### config.mk
export PLATFORM = asap7
export DESIGN_NAME = mux_rr_arbiter
export DESIGN_NICKNAME = d
export VERILOG_FILES = /design/src/rtl/mux_rr_arbiter_pkg.sv /design/src/rtl/mux_rr_arbiter_mux8.sv /design/src/rtl/mux_rr_arbiter.sv
export SDC_FILE = /design/constraint.sdc
export NUM_CORES = 1
export LEC_CHECK = 0
export ABC_CLOCK_PERIOD_IN_PS = 1255
export BUFFER_PORTS_ARGS = -buffer_cell BUFx2_ASAP7_75t_R
export CAP_MARGIN = 20
export CORE_MARGIN = 1
export CORE_UTILIZATION = 55
export CORNER = WC
export DETAILED_ROUTE_END_ITERATION = 10
export PLACE_DENSITY = 0.78
export SLEW_MARGIN = 20
export SYNTH_ARGS = -nofsm -noshare
export SYNTH_HDL_FRONTEND = slang
export SYNTH_HIERARCHICAL = 1
export SYNTH_MINIMUM_KEEP_SIZE = 0
export SYNTH_SLANG_ARGS = --single-unit
### constraint.sdc
# times in ps, capacitances in fF
create_clock -name clk -period 1255 [get_ports clk]
set_input_delay 251 -clock clk [delete_from_list [all_inputs] [get_ports clk]]
set_output_delay 251 -clock clk [all_outputs]
set_load 2 [all_outputs]
### src/rtl/mux_rr_arbiter_pkg.sv
// Shared constants and state encoding for the round-robin mux arbiter.
//   N_REQ : number of requesters / mux inputs
//   SEL_W : mux select width
//   CNT_W : beat counter width (holds up to BURST-1 for BURST <= 15)
package mux_rr_arbiter_pkg;

    localparam int unsigned N_REQ = 8;
    localparam int unsigned SEL_W = 3;
    localparam int unsigned CNT_W = 4;

    typedef enum logic {
        IDLE  = 1'b0,
        GRANT = 1'b1
    } state_e;

endpackage : mux_rr_arbiter_pkg

### src/rtl/mux_rr_arbiter_mux8.sv
// Existing 8x1 one-bit serial multiplexer datapath.
// Ports:
//   i   : data bits, bit k belongs to requester k
//   s   : select
//   y_c : combinational muxed bit, i[s]
module mux_rr_arbiter_mux8
    import mux_rr_arbiter_pkg::*;
(
    input  logic [N_REQ-1:0] i,
    input  logic [SEL_W-1:0] s,
    output logic             y_c
);

    assign y_c = i[s];

endmodule : mux_rr_arbiter_mux8

### src/rtl/mux_rr_arbiter.sv
// Round-robin arbiter/sequencer driving the select of the shared 8x1 mux.
// One requester at a time owns the output bit for at most BURST accepted
// beats; a single IDLE cycle always separates consecutive grants.
// Ports:
//   clk, rst_n : clock, synchronous active-low reset
//   req        : request vector (bit k = requester k)
//   i          : data vector (bit k = requester k)
//   ready      : downstream accepts the current beat
//   s          : registered mux select
//   gnt        : registered one-hot grant, zero when idle
//   o          : muxed data bit, i[s] in GRANT, 0 in IDLE (combinational)
//   valid      : req[s] while in GRANT (combinational)
module mux_rr_arbiter
    import mux_rr_arbiter_pkg::*;
#(
    parameter int unsigned BURST = 4
) (
    input  logic             clk,
    input  logic             rst_n,
    input  logic [N_REQ-1:0] req,
    input  logic [N_REQ-1:0] i,
    input  logic             ready,
    output logic [SEL_W-1:0] s,
    output logic [N_REQ-1:0] gnt,
    output logic             o,
    output logic             valid
);

    localparam logic [CNT_W-1:0] LAST_BEAT = CNT_W'(BURST - 1);

    state_e             state_q, state_d;
    logic [SEL_W-1:0]   s_q, s_d;
    logic [N_REQ-1:0]   gnt_q, gnt_d;
    logic [SEL_W-1:0]   last_q, last_d;
    logic [CNT_W-1:0]   cnt_q, cnt_d;

    logic               pick_found;
    logic [SEL_W-1:0]   pick_idx;
    logic               mux_y_c;
    logic               in_grant;
    logic               beat_acc;

    // Datapath: the shared mux always follows the registered select.
    mux_rr_arbiter_mux8 u_mux (
        .i   (i),
        .s   (s_q),
        .y_c (mux_y_c)
    );

    assign in_grant = (state_q == GRANT);
    assign valid    = in_grant & req[s_q];
    assign o        = in_grant & mux_y_c;
    assign beat_acc = valid & ready;

    assign s   = s_q;
    assign gnt = gnt_q;

    // Round-robin scan: first set request starting just after the last owner.
    // Offset N_REQ wraps to last_q itself so a sole requester is regranted.
    always_comb begin
        logic [SEL_W-1:0] idx;
        pick_found = 1'b0;
        pick_idx   = '0;
        idx        = '0;
        for (int unsigned k = 1; k <= N_REQ; k++) begin
            idx = last_q + SEL_W'(k);
            if (!pick_found && req[idx]) begin
                pick_found = 1'b1;
                pick_idx   = idx;
            end
        end
    end

    // Next-state logic.
    always_comb begin
        state_d = state_q;
        s_d     = s_q;
        gnt_d   = gnt_q;
        last_d  = last_q;
        cnt_d   = cnt_q;
        case (state_q)
            IDLE: begin
                if (pick_found) begin
                    s_d     = pick_idx;
                    gnt_d   = N_REQ'(1) << pick_idx;
                    cnt_d   = '0;
                    state_d = GRANT;
                end
            end
            GRANT: begin
                // Release on request drop or on the final accepted beat.
                if (!req[s_q] || (beat_acc && (cnt_q == LAST_BEAT))) begin
                    state_d = IDLE;
                    gnt_d   = '0;
                    last_d  = s_q;
                    cnt_d   = '0;
                end else if (beat_acc) begin
                    cnt_d = cnt_q + CNT_W'(1);
                end
            end
            default: begin
                state_d = IDLE;
                gnt_d   = '0;
                cnt_d   = '0;
            end
        endcase
    end

    // State registers with synchronous active-low reset.
    always_ff @(posedge clk) begin
        if (!rst_n) begin
            state_q <= IDLE;
            s_q     <= '0;
            gnt_q   <= '0;
            last_q  <= SEL_W'(N_REQ - 1);
            cnt_q   <= '0;
        end else begin
            state_q <= state_d;
            s_q     <= s_d;
            gnt_q   <= gnt_d;
            last_q  <= last_d;
            cnt_q   <= cnt_d;
        end
    end

endmodule : mux_rr_arbiter

==> results.md <==
* Status: complete, no violations
* Worst slew pin tran at 231 ps
* Rel. slew slack at 27.8%
* Fin Setup TNS at 0 ps
* Reg-to-Reg End: s[1]$_SDFFE_PN0P_
* Ant diodes at 0
* GRT Total Usage at 7.66%
* Post-CTS sizing at 0
* Fmax at 1310 MHz
* Initial Util at 56.9%
* First-pass GRT wire length at 976 um
* Grt total ovfl at 0
* Unique masters post-synth at 39
* Max rail drop VDD at 0.00125 V
* Final Skew at 6.97 ps
* Largest net degree at the start of global routing at 36
* CTS sink count at 19
* Number of buffers inserted by hold repair at cts at 0
* GR peak layer: M2
* Post-layout minimum cycle time at 764 ps
* Clock Pin Slew Worst Setup and Hold Paths at 55 ps
* CTS Buf Count at 3
* Worst Path Required at 1004 ps
* RSZ-0062 raised after global routing: false
* Syn-to-layout area delta at 5.65%
* Synthesis-stage register bit count at 19
* Nets at 307
* Final hold vios at 0
* Int Power at 0.0000905 W
* Via count at 2556
* Wl on M2 at 242 um
* Syn_area_per_cell at 0.120 um^2
* Core area at 58.0 um^2
* Die footprint at 95.0 um^2
* Port Buffers at 31
* CTS tree: done
* Switching part of the total power at 47.3%
* Worst Setup End Kind: output pin
* Via density at 7.45
* CP startpoint kind: flip-flop
* Clock Path Buffers at 2
* R2R depth at 9
* M2 GRT Util at 18.1%
* Final core utilization at 60.2%
* Worst Setup SP: s[1]$_SDFFE_PN0P_
* M3 usage at 15.3%
* Fin. max-slew vios at 0
* Vias in the first global route at 2220
* Final worst path period share at 60.9%
* Slowest stage cell, crit path: DFFHQNx1
* DRC Markers at 0
* Placement Rows at 28
* Critical path capture point: o
* Max-cap violations at 0
* Wire per inst at 1.76 um
* WL M4 at 54 um
* Yosys warns at 33
* 1st-pass router iterations at 3
* DP HPWL at 485 um
* Die Wd at 9.75 um
* Clock share of power at 5.2%
* Post-Route WL at 603 um
* Skew-Pair Late Insertion Delay at 69 ps
* FF-to-FF Start: last_q[1]$_SDFFE_PN1P_
* Layout cell share with drive strength beyond 1 at 44.9%
* Crit-path cells: INVx1, NAND2x1, OA211x2, OR3x1, NAND2x2, AND2x2, BUFx2
* Synth area leaders: DFFHQNx1 17%, OA211x2 11%, NAND2x1 6.6%
* Worst min path class: reg2reg
* Sequential share of the synthesized area at 16.8%
* WL M3 at 287 um
* I/O pins at 32
* Kind of critical path: reg2out
* GR Util M4 at 1.73%
* Area of the multi-input gates at 23.4 um^2
* Reg2reg setup slack at 500 ps
* Cell taking the most area after synthesis: DFFHQNx1
* Cell leakage power at 380 nW
* Slowest Stage Delay on Critical Path at 133 ps
* Initial DRC Count at 54
* Power Density at 4940 nW/um^2
* Post-CTS Setup Bufs at 0
* WP data arrival at 513 ps
* Mapped cell area at 33.0 um^2
* H-tree Lvls at 1
* Net Sw Power at 0.0000816 W
* Comb power frac at 78.5%
* Root Buffer: BUFx2
* Area share of the largest cell type after synthesis at 16.8%
* Die height at 9.75 um
* Worst-path fanout max at 11
* Synthesized instance count at 275
* Finish-stage setup viols at 0
* Post-Syn Nets at 294
* Fill cells at 325
* Placer Congestion at 0.544
* Reg power frac at 16.3%
* DRT antenna net count at 0
* Register area at 5.55 um^2
-- sequential cells by signal, summed over array words and instances, names as in the netlist --
register / count
last_q: 3
cnt_q: 4
s: 3
in_grant: 1
gnt: 8
-- worst min path at each step --
stage / start / to / cells after the start
6_report: gnt[2]$_SDFFE_PN0P_ / gnt[2]$_SDFFE_PN0P_ / 2
5_1_grt: gnt[5]$_SDFFE_PN0P_ / gnt[5]$_SDFFE_PN0P_ / 2
4_1_cts: gnt[2]$_SDFFE_PN0P_ / gnt[2]$_SDFFE_PN0P_ / 2
3_5_place_dp: gnt[2]$_SDFFE_PN0P_ / gnt[2]$_SDFFE_PN0P_ / 2
3_3_place_gp: gnt[0]$_SDFFE_PN0P_ / gnt[0]$_SDFFE_PN0P_ / 2
2_1_floorplan: cnt_q[1]$_SDFFE_PN0P_ / cnt_q[1]$_SDFFE_PN0P_ / 3
-- cells in the mapped netlist (all sizes together) --
| master | number |
|---|---|
| BUF | 24 |
| AND4 | 6 |
| AOI21 | 2 |
| AND3 | 6 |
| OAI21 | 7 |
| XNOR2 | 7 |
| DFFHQN | 19 |
| INV | 34 |
| AO21 | 11 |
| NAND2 | 31 |
| AO22 | 2 |
| OR4 | 4 |
| AO31 | 6 |
| AO221 | 2 |
| AOI211 | 2 |
| AOI221 | 3 |
| NOR3 | 9 |
| XOR2 | 1 |
| OA22 | 1 |
| AND2 | 18 |
| NOR2 | 2 |
| AOI22 | 2 |
| AO32 | 8 |
| OAI22 | 1 |
| OR3 | 16 |
| OA21 | 7 |
| OR5 | 1 |
| AO211 | 6 |
| OR2 | 4 |
| AND5 | 3 |
| OA211 | 30 |
-- per-layer routing --
metal,share of wire [%],vias up
M2,40,1358
M1,-,1019
M6,0,0
M7,0,-
M3,48,160
M5,2.8,0
M4,9.0,19
-- power by group through the flow --
stage               registers (W)  clock network [W]  logic (W)
floorplan               0.0000258                  0   0.000132
finish                  0.0000281         0.00000905   0.000135
global route            0.0000284         0.00000958   0.000142
detailed placement      0.0000287                  0   0.000135
global placement        0.0000287                  0   0.000134
CTS                     0.0000280         0.00000908   0.000135
-- final cells by class --
class	instances	share of cell area, %
Inverter	34	4.35
Tap cell	56	4.68
Clock buffer	4	1.21
Multi-Input combinational cell	198	67.1
Timing Repair Buffer	32	6.69
Sequential cell	19	15.9
-- cells by family after synthesis --
group                     synth area share (%)
and+or+nand+nor                           30.5
AOI/OAI and AO/OA                         36.5
xor gates and xnor gates                  3.89
buffers and inverters                     12.3
DFF                                       16.8
-- worst max-delay path, delay by kind of cell, from the launching register on --
family,cells,cell delay (ps)
and+or+nand+nor,4,128
buffers and inverters,2,123
AOI/OAI and AO/OA,1,59
DFF,1,133
-- placed cells by master, fill, tap and decap left out, drive strengths merged, types with 6 or more instances in the layout --
cell and count:
AND2 18, AND3 6, AND4 6, AO21 11, AO211 6, AO31 6, AO32 8, BUF 36
DFFHQN 19, INV 34, NAND2 31, NOR3 9, OA21 7, OA211 30, OAI21 7, OR3 16
XNOR2 7
-- metrics by stage --
stage / hold WS, ps / std cells / instance area (um^2) / total power, W / setup WS, ps
final: 93.5 / 343 / 34.9 / 0.000172 / 491
after global routing: 96.2 / 343 / 34.9 / 0.000180 / 465
after CTS: 94.0 / 343 / 34.9 / 0.000172 / 487
after detailed placement: 94.6 / 339 / 34.5 / 0.000163 / 490
after global placement: 94.1 / 339 / 34.5 / 0.000163 / 498
after floorplan: 105 / 275 / 33.0 / 0.000158 / 542
Power figures use the tool's default switching activity.
